[src/rtl/nibbler_run_ctrl_if.sv]
// Control/status bundle between the Nibbler core environment and the
// run/halt/step controller.
//
// Handshake: there is no valid/ready pair here. Every input is sampled on
// each rising clk edge. The request inputs (run_req, halt_req, step_req)
// are levels, and the controller samples them only in the states where
// they matter. cpu_en is combinational from the controller state and the
// current inputs, so the core acts on it in the same cycle.
interface nibbler_run_ctrl_if #(
  parameter int ADDR_W = 12,
  parameter int CNT_W  = 16
);
  logic              run_req;
  logic              halt_req;
  logic              step_req;
  logic              bp_en;
  logic [ADDR_W-1:0] bp_addr;
  logic [ADDR_W-1:0] pc_addr;
  logic              phase;
  logic              cpu_en;
  logic              halted;
  logic              bp_hit;
  logic [CNT_W-1:0]  instr_count;
  logic [1:0]        state_dbg;

  // Environment / core side: drives requests and core status
  modport master (
    output run_req, halt_req, step_req, bp_en, bp_addr, pc_addr, phase,
    input  cpu_en, halted, bp_hit, instr_count, state_dbg
  );

  // Controller side
  modport slave (
    input  run_req, halt_req, step_req, bp_en, bp_addr, pc_addr, phase,
    output cpu_en, halted, bp_hit, instr_count, state_dbg
  );
endinterface

[src/rtl/nibbler_run_ctrl.sv]
// Run/halt/single-step controller for the Nibbler core. It produces the
// core clock-enable and stops only at instruction boundaries (phase==0).
// It also provides an address breakpoint and a retired-instruction counter.
module nibbler_run_ctrl #(
  parameter int ADDR_W        = 12,
  parameter int CNT_W         = 16,
  parameter int START_RUNNING = 1
) (
  input  logic                  clk,
  input  logic                  reset,
  nibbler_run_ctrl_if.slave     bus
);

  typedef enum logic [1:0] {
    S_RUN  = 2'd0,
    S_HALT = 2'd1,
    S_STEP = 2'd2
  } state_t;

  localparam state_t RESET_STATE = (START_RUNNING != 0) ? S_RUN : S_HALT;

  state_t           state_q, state_d;
  logic             halt_pend_q, halt_pend_d;
  logic             skip_bp_q, skip_bp_d;
  logic             step_cnt_q, step_cnt_d;
  logic             bp_hit_q, bp_hit_d;
  logic [CNT_W-1:0] instr_count_q, instr_count_d;

  logic bp_cond;
  logic stop;
  logic cpu_en;
  logic retire;

  // Breakpoint/stop decode and the core clock-enable
  always_comb begin
    bp_cond = bus.bp_en & ~bus.phase & (bus.pc_addr == bus.bp_addr) & ~skip_bp_q;
    stop    = ~bus.phase & (bus.halt_req | halt_pend_q | bp_cond);
    cpu_en  = 1'b0;
    case (state_q)
      S_RUN:   cpu_en = ~stop;
      S_HALT:  cpu_en = 1'b0;
      S_STEP:  cpu_en = 1'b1;
      default: cpu_en = 1'b0;
    endcase
    // The core never advances while the controller is held in reset
    cpu_en = cpu_en & ~reset;
    retire = cpu_en & bus.phase;
  end

  // Next-state logic for the FSM and its side registers
  always_comb begin
    state_d       = state_q;
    halt_pend_d   = halt_pend_q;
    skip_bp_d     = skip_bp_q;
    step_cnt_d    = step_cnt_q;
    bp_hit_d      = bp_hit_q;
    instr_count_d = instr_count_q;

    case (state_q)
      S_RUN: begin
        if (stop) begin
          state_d     = S_HALT;
          halt_pend_d = 1'b0;
          // Attribute the stop to the breakpoint only if no halt request
          // was also responsible
          bp_hit_d    = bp_cond & ~(bus.halt_req | halt_pend_q);
        end else if (bus.halt_req & bus.phase) begin
          // Let the execute cycle finish and stop at the next boundary
          halt_pend_d = 1'b1;
        end
      end
      S_HALT: begin
        if (bus.step_req & ~bus.halt_req) begin
          state_d    = S_STEP;
          step_cnt_d = 1'b0;
          bp_hit_d   = 1'b0;
          skip_bp_d  = 1'b1;
        end else if (bus.run_req & ~bus.halt_req) begin
          state_d   = S_RUN;
          bp_hit_d  = 1'b0;
          skip_bp_d = 1'b1;
        end
      end
      S_STEP: begin
        if (step_cnt_q) begin
          state_d    = S_HALT;
          step_cnt_d = 1'b0;
        end else begin
          step_cnt_d = 1'b1;
        end
      end
      default: state_d = RESET_STATE;
    endcase

    // The resume instruction has executed, so re-arm the breakpoint.
    // These two conditions never overlap: HALT exits happen with cpu_en=0.
    if (retire) begin
      skip_bp_d     = 1'b0;
      instr_count_d = instr_count_q + {{(CNT_W-1){1'b0}}, 1'b1};
    end
  end

  // State and side registers, asynchronous reset
  always_ff @(posedge clk or posedge reset) begin
    if (reset) begin
      state_q       <= RESET_STATE;
      halt_pend_q   <= 1'b0;
      skip_bp_q     <= 1'b0;
      step_cnt_q    <= 1'b0;
      bp_hit_q      <= 1'b0;
      instr_count_q <= '0;
    end else begin
      state_q       <= state_d;
      halt_pend_q   <= halt_pend_d;
      skip_bp_q     <= skip_bp_d;
      step_cnt_q    <= step_cnt_d;
      bp_hit_q      <= bp_hit_d;
      instr_count_q <= instr_count_d;
    end
  end

  assign bus.cpu_en      = cpu_en;
  assign bus.halted      = (state_q == S_HALT);
  assign bus.bp_hit      = bp_hit_q;
  assign bus.instr_count = instr_count_q;
  assign bus.state_dbg   = state_q;

endmodule

[src/flat_wrapper.sv]
// flat-port wrapper written by rule: the top's interface ports become plain ports
module nibbler_run_ctrl_flat 
#(
  parameter int ADDR_W        = 12,
  parameter int CNT_W         = 16,
  parameter int START_RUNNING = 1
)
  (clk, reset, bus_run_req, bus_halt_req, bus_step_req, bus_bp_en, bus_bp_addr, bus_pc_addr, bus_phase, bus_cpu_en, bus_halted, bus_bp_hit, bus_instr_count, bus_state_dbg);
  nibbler_run_ctrl_if #(.ADDR_W(ADDR_W), .CNT_W(CNT_W)) bus_i ();
  input  logic clk;
  input  logic reset;
  input wire logic [$bits(bus_i.run_req)-1:0] bus_run_req;
  input wire logic [$bits(bus_i.halt_req)-1:0] bus_halt_req;
  input wire logic [$bits(bus_i.step_req)-1:0] bus_step_req;
  input wire logic [$bits(bus_i.bp_en)-1:0] bus_bp_en;
  input wire logic [$bits(bus_i.bp_addr)-1:0] bus_bp_addr;
  input wire logic [$bits(bus_i.pc_addr)-1:0] bus_pc_addr;
  input wire logic [$bits(bus_i.phase)-1:0] bus_phase;
  output wire logic [$bits(bus_i.cpu_en)-1:0] bus_cpu_en;
  output wire logic [$bits(bus_i.halted)-1:0] bus_halted;
  output wire logic [$bits(bus_i.bp_hit)-1:0] bus_bp_hit;
  output wire logic [$bits(bus_i.instr_count)-1:0] bus_instr_count;
  output wire logic [$bits(bus_i.state_dbg)-1:0] bus_state_dbg;
  assign bus_i.run_req = bus_run_req;
  assign bus_i.halt_req = bus_halt_req;
  assign bus_i.step_req = bus_step_req;
  assign bus_i.bp_en = bus_bp_en;
  assign bus_i.bp_addr = bus_bp_addr;
  assign bus_i.pc_addr = bus_pc_addr;
  assign bus_i.phase = bus_phase;
  assign bus_cpu_en = bus_i.cpu_en;
  assign bus_halted = bus_i.halted;
  assign bus_bp_hit = bus_i.bp_hit;
  assign bus_instr_count = bus_i.instr_count;
  assign bus_state_dbg = bus_i.state_dbg;
  nibbler_run_ctrl #(.ADDR_W(ADDR_W), .CNT_W(CNT_W), .START_RUNNING(START_RUNNING)) u_core (.clk(clk), .reset(reset), .bus(bus_i));
endmodule
[config.mk]
export PLATFORM = ihp-sg13g2
export DESIGN_NAME = nibbler_run_ctrl_flat
export DESIGN_NICKNAME = d
export VERILOG_FILES = /design/src/rtl/nibbler_run_ctrl_if.sv /design/src/rtl/nibbler_run_ctrl.sv /design/src/flat_wrapper.sv
export SDC_FILE = /design/constraint.sdc
export NUM_CORES = 1
export LEC_CHECK = 0
export ABC_AREA = 1
export BUFFER_PORTS_ARGS = -buffer_cell sg13g2_buf_1
export CORE_MARGIN = 25
export CORE_UTILIZATION = 46
export CTS_BUF_LIST = sg13g2_buf_4 sg13g2_buf_8 sg13g2_buf_16
export DETAILED_ROUTE_END_ITERATION = 7
export GPL_ROUTABILITY_DRIVEN = 0
export PLACE_DENSITY = 0.75
export SLEW_MARGIN = 20
export SYNTH_ARGS = -nofsm -noshare
export SYNTH_HDL_FRONTEND = slang
export SYNTH_SLANG_ARGS = --single-unit
[constraint.sdc]
create_clock -name clk -period 1.36 [get_ports clk]
set_input_delay 0.068 -clock clk [delete_from_list [all_inputs] [get_ports clk]]
set_output_delay 0.068 -clock clk [all_outputs]
set_load 0.02 [all_outputs]
## Word-level counts from Yosys, hierarchy flattened

Cells that the tools add are included.
Widths: inputs -> output; s select.

- Bits in read-only memories: 0
- Memories: 0
- Bits in latches: 0
- Flip-flop bits (word level): 22
- Bits in writable memories: 0
- Input bits: 31
- Output and inout port bits: 21
- Word-level logic and storage cells: 62

- Equality and inequality tests: 7
- Muxes and demuxes: 19
- Reductions and logical operators: 11
- Shift operators: 0
- $lt $le $gt $ge: 0
- Divide/modulo/power cells: 0
- $mul: 0
- Add/subtract/negate cells: 1
- Bitwise logic cells: 18

Operators by type and width:

| cell | count |
|---|---|
| $add 16x1->16 const B | 1 |
| $eq 12x12->1 | 1 |
| $mux 1 | 11 |
| $and 1x1->1 | 10 |
| $mux 2 | 4 |
| $reduce_bool 2->1 | 4 |
| $ne 2x1->1 const B | 3 |
| $not 1->1 | 6 |
| $pmux 1 s2 | 3 |
| $pmux 2 s3 | 1 |
| $reduce_and 2->1 | 3 |
| $reduce_and 3->1 | 2 |
| $ne 3x1->1 const B | 1 |
| $reduce_bool 3->1 | 1 |
| $eq 2x1->1 const B | 1 |
| $eq 2x2->1 const B | 1 |
| $logic_not 2->1 | 1 |
| $or 1x1->1 | 2 |

## Longest topological paths before layout

Gate-level depths: netlist (run 1).

- Depth after elaboration: 12
- Mapped depth: 16

## Worst setup path before layout (run 1)

No wires, ideal clock.

- Kind: register -> register
- Start: register u_core.instr_count_q[0] (netlist: u_core.bus.instr_count[0])
- End: register u_core.instr_count_q[15] (netlist: u_core.bus.instr_count[15])
- Stages on the path, launching flop included: 12
- Period minus slack after synthesis: 1.402 ns
- Slack: -0.042 ns
- Library setup time: 0.118 ns
- Arrival time: 1.284 ns
- Buffers on the path: 0
- Path through: dfrbpq_1 nand2_2 nor2b_2 nand4_1 nor3_2 nand3_1 nor2_2 nand3_1 nand2_1 nand2_1 nand2_2 nand2_2

- Word-level cells in the longest chain between the ends: 1

RTL lines:

| item | RTL line | text |
|---|---|---|
| from (decl) | nibbler_run_ctrl.sv:27 | `logic [CNT_W-1:0] instr_count_q, instr_count_d;` |
| from (signal assigned) | nibbler_run_ctrl.sv:118 | `instr_count_q <= instr_count_d;` |
| $add 16x1->16 | nibbler_run_ctrl.sv:99 | `instr_count_d = instr_count_q + {{(CNT_W-1){1'b0}}, 1'b1};` |

No other way between the ends.
A chain may end at the register's enable or synchronous reset.

## Worst setup path after layout (run 1)

- Start: register u_core.instr_count_q[2] (netlist: u_core.bus.instr_count[2])
- End: register u_core.instr_count_q[15] (netlist: u_core.bus.instr_count[15])

Same word-level chain as after synthesis.

==> impl_metrics.yaml, run 1 <==
outcome:
  status: "finished clean"
run:
  maxCapViolations: 0
detailed_routing:
  final_antenna_net_count: 0
  viasPerCell: 5.04
  dr_wl_metal3_mm: 2.67
  metal2_length_mm: 2.51
  drc_errors: 0
  vias: 1296
  firstDrtPassIters: 4
  wl_metal4_um: 69
  wl_per_cell_um: 20.5
  first_iter_violations: 89
  wirelength_mm: 5.26
timing:
  fin_skew_ns: 0.00801
  relSlewSlack_pct: 90.6
  finalCritPeriodShare_pct: 97.0
  rsz0062_at_grt: "true"
  fin_crit_ns: 1.32
  setup_viol: 0
  drv_fanout: 0
  hold_slack_ns: 0.0760
  drv_slew: 0
  tightestPinTransition_ns: 0.235
  hold_viol_final: 0
  final.setup.tns_ns: 0
  max_freq_ghz: 0.758
floorplan:
  die-height_um: 123
  nWellTaps: 0
  coreArea_um2: 4930
  row_count: 18
  io_pins: 52
  start_util_pct: 49.9
  fp.dieW_um: 123
  dieArea_um2: 15200
cells_and_area:
  final_util_pct: 62.9
  antenna_cells: 0
  ff_latch_area_um2: 1090
  area_growth_pct: 26.0
  drive_above_1_share_pct: 9.73
  fillers: 288
  multi_input_area_um2: 1270
  nNetsFinal: 287
pwr:
  ir_drop_mv: 10.3
  p_total_mw: 1.88
  p_leak_nw: 125
  power_density_nw_per_um2: 608
logic_synthesis:
  yosys.area.top_type: "dfrbpq_1"
  ys_seq_elements: 22
  syn_avg_cell_area_um2: 13.6
  synth.most_common_cell: "nand2_1"
  synth_cell_type_count: 21
  synth_area_um2: 2460
  yosysTopAreaCellShare_pct: 43.8
  synth_cells: 181
  synth_area_leaders: "dfrbpq_1, nand2_1, xnor2_1"
  seq_area_frac_synth_pct: 43.8
  synth_common_cells: "nand2_1, dfrbpq_1, inv_1"
  ys.flop_type: "dfrbpq_1"
  syn_nets: 212
  yosysWarnings: 1
grt:
  grt_pass1_wl_mm: 8.27
  grt_pass1_vias: 1369
  grt_max_degree: 9
  antenna_found_initial: 0
  overflow: 0
  grt_usage_pct: 4.82
worst_setup_path:
  crit_path_end_kind: "flip-flop"
  crit_required_ns: 1.44
  crit_type: "flip-flop to flip-flop"
  critPathLaunchType: "flip-flop"
  path_max_fanout: 4
  crit_arrival_ns: 1.40
place:
  io_buffer_count: 51
  dp_hpwl_mm: 4.27
clocking:
  cts_tree: "built"
  cts_root_buf: "buf_4"
  cts_buffers: 5
  clk_path_buf_depth: 2
  clkLatencyLatePin_ns: 0.19
  htreeDepth: 2
  cts.sink_count: 22
  postCtsHoldBufs: 0
  clk_pin_slew_ns: 0.05
min_path:
  hold_path.class: "input pin to flip-flop"
[what timing repair did]
action | CTS | global route
resized for setup | 0 | 9
setup buffers | 0 | 9
endpoints found under the setup margin | 0 | 18
endpoints found under the hold margin | 0 | 0
[cells in the final DEF (no fill, tap or decap), types with 5 or more instances in the layout]
master    netlist  layout
o21ai_1         5       5
nand3_1        10      10
dfrbpq_1       22      18
nand2_2         3       5
nand2_1        65      63
inv_1          18      21
xor2_1         11      11
nor2_1         13      12
xnor2_1        11      11
buf_4           0       6
buf_1           1      66
[kinds of logic (layout without fill, tap and decap cells)]
group	Yosys count	count (layout)	share of synthesized area [%]
compound gates	9	9	3.32
xor+xnor	22	22	13.0
simple gates	107	107	34.9
flops	22	22	43.8
buf+inv	21	97	5.01
[power breakdown]
group          internal, mW  switching (mW)
combinational         0.213           0.292
clock                 0.142           0.151
sequential             1.03          0.0530
[through the flow]
step	instance area [um2]	cells	setup WS, ns
after global routing	3100	257	-0.112
after detailed placement	2900	240	0.0707
after global placement	2900	240	0.0901
after floorplan	2470	181	-0.00458
after CTS	2980	248	0.0545
final	3100	257	0.0407
[metal layers]
| layer | part of all wire [%] | vias to the layer above | track usage (%) |
|---|---|---|---|
| Metal1 | - | 722 | - |
| Metal2 | 48 | 562 | 10.8 |
| Metal4 | 1.3 | 0 | 0 |
| Metal5 | 0 | - | 0 |
| Metal3 | 51 | 12 | 8.66 |
[state kept, by name (all words and copies together) (netlist names)]
| signal | cells |
|---|---|
| u_core.halt_pend_q | 1 |
| u_core.skip_bp_q | 1 |
| u_core.bus.instr_count | 16 |
| u_core.step_cnt_q | 1 |
| u_core.bus.bp_hit | 1 |
| u_core.bus.state_dbg | 2 |
[cell type report]
class | instances | area share, %
Clock buffer | 5 | 2.34
Sequential cell | 22 | 35.0
Multi-Input combinational cell | 138 | 41.0
Inverter | 18 | 3.16
Clock inverter | 3 | 0.527
Timing Repair Buffer | 71 | 18.0
[worst max-delay path: stages, from the launching register on]
cell	delay [ns]
dfrbpq_2	0.21
nor2b_2	0.11
nand4_1	0.17
nor3_2	0.12
nand3_1	0.19
nor3_2	0.16
nand3_1	0.11
nand2_1	0.06
nand2_2	0.05
nand2_2	0.03
[final timing paths]
check                                                from                         end  slack (ns)  depth (start not counted)
worst max-delay path            u_core.bus.instr_count[2]  u_core.bus.instr_count[15]        0.04                          9
min in group asynchronous                           reset  u_core.bus.instr_count[14]        0.22                          2
max in group asynchronous                           reset   u_core.bus.instr_count[6]        0.62                          4
worst min register to register           u_core.skip_bp_q            u_core.skip_bp_q        0.29                          2
worst max register to register  u_core.bus.instr_count[2]  u_core.bus.instr_count[15]        0.04                          9
worst min-delay path                         bus_step_req     u_core.bus.state_dbg[1]        0.08                          3
(Power assumes the default switching activity.)
==> run 2, diff against run 1 <==
--- a/config.mk
+++ b/config.mk
@@ -7,12 +7,14 @@
 export LEC_CHECK = 0
 export ABC_AREA = 1
 export BUFFER_PORTS_ARGS = -buffer_cell sg13g2_buf_1
+export CELL_PAD_IN_SITES_DETAIL_PLACEMENT = 1
+export CELL_PAD_IN_SITES_GLOBAL_PLACEMENT = 1
 export CORE_MARGIN = 25
-export CORE_UTILIZATION = 46
+export CORE_UTILIZATION = 34
 export CTS_BUF_LIST = sg13g2_buf_4 sg13g2_buf_8 sg13g2_buf_16
 export DETAILED_ROUTE_END_ITERATION = 7
 export GPL_ROUTABILITY_DRIVEN = 0
-export PLACE_DENSITY = 0.75
+export PLACE_DENSITY = 0.74
 export SLEW_MARGIN = 20
 export SYNTH_ARGS = -nofsm -noshare
 export SYNTH_HDL_FRONTEND = slang
==> impl_metrics.yaml, run 2 (synthesized netlist as in run 1, its figures left out) <==
min_path:
  holdCritStartpoint: "bus_step_req"
  hold_path.class: "input pin to flip-flop"
cells_and_area:
  nNetsFinal: 286
  ff_latch_area_um2: 1090
  final_cell_mix: "buf_1, nand2_1, inv_1"
  area_growth_pct: 24.6
  drive_above_1_share_pct: 9.77
  fillers: 549
  stdcell_count: 256
  multi_input_area_um2: 1270
  layout_commonest_cell: "buf_1"
  final_area_um2: 3070
  antenna_cells: 0
  largest_reg_flops: 16
pwr:
  ir_drop_mv: 2.99
  p_sw_mw: 0.495
  p_seq_share_pct: 58.2
  p_int_mw: 1.37
  p_total_mw: 1.86
  switching_share_pct: 26.6
  clkPwrFrac_pct: 15.7
  power_density_nw_per_um2: 607
  p_leak_nw: 230
  comb_power_share_pct: 26.1
floorplan:
  fp.dieW_um: 135
  dieArea_um2: 18200
  die-height_um: 135
  io_pins: 52
  row_count: 22
  nWellTaps: 0
  coreArea_um2: 7030
  start_util_pct: 35.0
timing:
  max_freq_ghz: 0.797
  drv_fanout: 0
  tightestPinTransition_ns: 0.197
  final.setup.tns_ns: 0
  relSlewSlack_pct: 92.1
  setup_viol: 0
  fin_skew_ns: 0.00435
  hold_viol_final: 0
  fin_crit_ns: 1.25
  setup_ws_ns: 0.105
  finalCritPeriodShare_pct: 92.3
  drv_slew: 0
worst_setup_path:
  crit_required_ns: 1.44
  crit_type: "flip-flop to flip-flop"
  critPathLaunchType: "flip-flop"
  crit_arrival_ns: 1.33
  path_max_fanout: 8
  r2r_start: "u_core.skip_bp_q"
  crit_path_end_kind: "flip-flop"
  cp-startpoint: "u_core.skip_bp_q"
clocking:
  htreeDepth: 2
  postCtsHoldBufs: 0
  cts.sink_count: 22
  clk_pin_slew_ns: 0.04
  cts_tree: "built"
  cts_root_buf: "buf_4"
  clk_path_buf_depth: 2
  clkLatencyLatePin_ns: 0.19
  cts_buffers: 5
grt:
  grt_max_degree: 9
  grt_pass1_wl_mm: 8.63
  antenna_found_initial: 0
  grt_usage_pct: 4.31
  grt_pass1_vias: 1311
  overflow: 0
run:
  maxCapViolations: 0
detailed_routing:
  final_antenna_net_count: 0
  vias: 1272
  viasPerCell: 4.97
  wirelength_mm: 5.76
  firstDrtPassIters: 4
  drc_errors: 0
  wl_per_cell_um: 22.5
  first_iter_violations: 45
place:
  dp.cells: 245
  pre_cts_ws_ns: -0.0795
  place_area_um2: 2930
  dp_hpwl_mm: 4.83
  io_buffer_count: 51
outcome:
  status: "finished clean"
## run 2: changes by cell type in the layout (fill, tap and decap cells not counted)
cell	change
buf_2	+1
buf_8	-2
nand2_1	-1
nand2_2	+1
## run 2: per-layer routing
layer   vias to the layer above  track usage [%]  wire, um
Metal1                      720                -         -
Metal2                      548             10.9      3210
Metal3                        4             6.77      2530
Metal4                        0                0        23
Metal5                        -                0         0
## run 2: layout make-up
type	instances	area share [%]
Multi-Input combinational cell	138	41.5
Sequential cell	22	35.4
Timing Repair Buffer	70	17.0
Inverter	18	3.20
Clock buffer	5	2.37
Clock inverter	3	0.533
## run 2: path summary, 6_finish.rpt
kind                                                    to  slack [ns]  cells after the start
worst max register to register  u_core.bus.instr_count[15]        0.11                     14
worst min-delay path               u_core.bus.state_dbg[1]        0.09                      3
min in group asynchronous        u_core.bus.instr_count[5]        0.20                      2
max in group asynchronous       u_core.bus.instr_count[13]        0.89                      3
worst min register to register            u_core.skip_bp_q        0.29                      2
worst max-delay path            u_core.bus.instr_count[15]        0.11                     14
## run 2: metrics by stage
| step | util, % | hold slack (ns) |
|---|---|---|
| 2_1_floorplan | - | 0.184 |
| 4_1_cts | 43.3 | 0.0809 |
| 3_5_place_dp | 41.7 | 0.289 |
| 3_3_place_gp | 41.7 | 0.271 |
| 5_1_grt | 43.6 | 0.0952 |
| 6_report | 43.6 | 0.0915 |
## run 2: power by group through the flow
stage	registers [mW]	clock network, mW	logic [mW]
global placement	1.09	0	0.470
finish	1.08	0.292	0.486
detailed placement	1.10	0	0.476
global route	1.09	0.324	0.557
CTS	1.08	0.303	0.488
floorplan	1.14	0	0.255
## run 2: timing repair
| item | in CTS | in global routing |
|---|---|---|
| pin swaps | 0 | 2 |
| setup buffers | 2 | 1 |
| cloned | 0 | 0 |
| endpoints found under the setup margin | 8 | 18 |
| endpoints found under the hold margin | 0 | 0 |
| gates resized for setup | 2 | 6 |
## run 2: worst max-delay path: stages, from the launching register on
cell and delay (ns):
dfrbpq_1 0.18, nor2_1 0.07, o21ai_1 0.05, nor2_1 0.07, nand2_1 0.07, nor2_2 0.07, nand2_2 0.06, nand2_1 0.04
nand2_1 0.06, nand2_2 0.06, nand2_2 0.05, nand3_1 0.09, buf_4 0.15, nand2_1 0.08, nand2_2 0.04
==> run 3, diff against run 2 <==
--- a/config.mk
+++ b/config.mk
@@ -8,9 +8,9 @@
 export ABC_AREA = 1
 export BUFFER_PORTS_ARGS = -buffer_cell sg13g2_buf_1
 export CELL_PAD_IN_SITES_DETAIL_PLACEMENT = 1
-export CELL_PAD_IN_SITES_GLOBAL_PLACEMENT = 1
+export CELL_PAD_IN_SITES_GLOBAL_PLACEMENT = 2
 export CORE_MARGIN = 25
-export CORE_UTILIZATION = 34
+export CORE_UTILIZATION = 27
 export CTS_BUF_LIST = sg13g2_buf_4 sg13g2_buf_8 sg13g2_buf_16
 export DETAILED_ROUTE_END_ITERATION = 7
 export GPL_ROUTABILITY_DRIVEN = 0
==> impl_metrics.yaml, run 3 (synthesized netlist as in run 1, its figures left out) <==
timing:
  setup_viol: 0
  drv_slew: 0
  rsz0062_at_grt: "true"
  finalCritPeriodShare_pct: 93.0
  max_freq_ghz: 0.790
  hold_viol_final: 0
  relSlewSlack_pct: 88.9
  fin_skew_ns: 0.00585
  fin_crit_ns: 1.27
  tightestPinTransition_ns: 0.278
  drv_fanout: 0
cells_and_area:
  nNetsFinal: 295
  layout_commonest_cell: "buf_1"
  final_cell_mix: "buf_1, nand2_1, inv_1"
  stdcell_count: 265
  antenna_cells: 0
  final_area_um2: 3200
  largest_reg_flops: 16
  drive_above_1_share_pct: 15.1
  multi_input_area_um2: 1310
  ff_latch_area_um2: 1090
  fillers: 652
  area_growth_pct: 30.2
detailed_routing:
  drc_errors: 0
  first_iter_violations: 39
  firstDrtPassIters: 4
  wirelength_mm: 6.02
  wl_per_cell_um: 22.7
  vias: 1301
  final_antenna_net_count: 0
  viasPerCell: 4.91
worst_setup_path:
  path_max_fanout: 3
  crit_required_ns: 1.44
  critPathLaunchType: "flip-flop"
  crit_type: "flip-flop to flip-flop"
  crit_arrival_ns: 1.35
  crit_path_end_kind: "flip-flop"
place:
  io_buffer_count: 51
  place_area_um2: 2940
  dp.cells: 247
  dp_hpwl_mm: 4.85
floorplan:
  dieArea_um2: 21200
  fp.dieW_um: 145
  coreArea_um2: 8580
  row_count: 24
  die-height_um: 145
  io_pins: 52
  nWellTaps: 0
  start_util_pct: 28.7
pwr:
  p_total_mw: 1.94
  power_density_nw_per_um2: 605
  p_leak_nw: 322
  ir_drop_mv: 15.9
outcome:
  status: "finished clean"
clocking:
  cts.sink_count: 22
  cts_buffers: 5
  cts_tree: "built"
  clk_path_buf_depth: 2
  postCtsHoldBufs: 0
  cts_root_buf: "buf_4"
  clkLatencyLatePin_ns: 0.20
  clk_pin_slew_ns: 0.04
  htreeDepth: 2
grt:
  grt_pass1_wl_mm: 8.99
  antenna_found_initial: 0
  overflow: 0
  grt_max_degree: 9
  grt_usage_pct: 3.81
  grt_pass1_vias: 1371
run:
  maxCapViolations: 0
min_path:
  hold_path.class: "input pin to flip-flop"
==> run 3: cell types whose count changed in the layout (fill, tap and decap cells not counted), sizes merged <==
cell / change
buf: +9
==> run 3: per-stage QoR <==
step	hold slack (ns)	setup TNS (ns)	util [%]	setup slack [ns]
after floorplan	0.184	-0.00458	-	-0.00458
after global placement	0.277	0	34.3	0.0287
after detailed placement	0.277	0	34.3	0.0244
after CTS	0.0721	0	35.4	0.0121
after global routing	0.0743	-0.398	37.4	-0.0569
final	0.0734	0	37.4	0.0945
==> run 3: layer usage <==
layer	up-vias	track usage, %	wire [um]
Metal1	741	-	-
Metal2	554	10.3	3570
Metal3	6	5.50	2400
Metal4	0	0	45
Metal5	-	0	0
==> run 3: final timing paths <==
check,slack (ns),end,startpoint,cells after the start
setup / recovery,0.09,u_core.bus.instr_count[15],u_core.bus.instr_count[0],10
hold / removal,0.07,u_core.bus.state_dbg[1],bus_step_req,3
setup reg to reg,0.09,u_core.bus.instr_count[15],u_core.bus.instr_count[0],10
hold reg to reg,0.30,u_core.bus.bp_hit,u_core.bus.bp_hit,2
max in group asynchronous,0.66,u_core.bus.instr_count[6],reset,4
min in group asynchronous,0.18,u_core.bus.instr_count[3],reset,2
==> run 3: where the power goes <==
part	total [mW]	internal (mW)	switching (mW)
sequential	1.08	1.03	0.0475
combinational	0.564	0.233	0.331
clock	0.295	0.142	0.153
total	1.94	1.41	0.531
==> run 3: what timing repair did <==
item / in CTS / in global routing
gates resized for setup: 0 / 25
setup buffers: 0 / 10
setup endpoints to repair: 0 / 18
==> run 3: worst max-delay path: stages (launching register included) <==
cell	delay, ns
dfrbpq_2	0.19
nand2_2	0.07
nor2b_2	0.06
nand4_1	0.16
nor3_2	0.12
nand3_1	0.17
nor3_2	0.14
nand3_1	0.09
nand2_1	0.07
nand2_2	0.05
nand2_2	0.03
==> run 3: layout make-up <==
class	instances	share of cell area, %
multi-input combinational	138	41.0
sequential	22	33.9
timing repair buffer	79	19.3
inverter	18	3.06
clock buffer	5	2.27
clock inverter	3	0.510
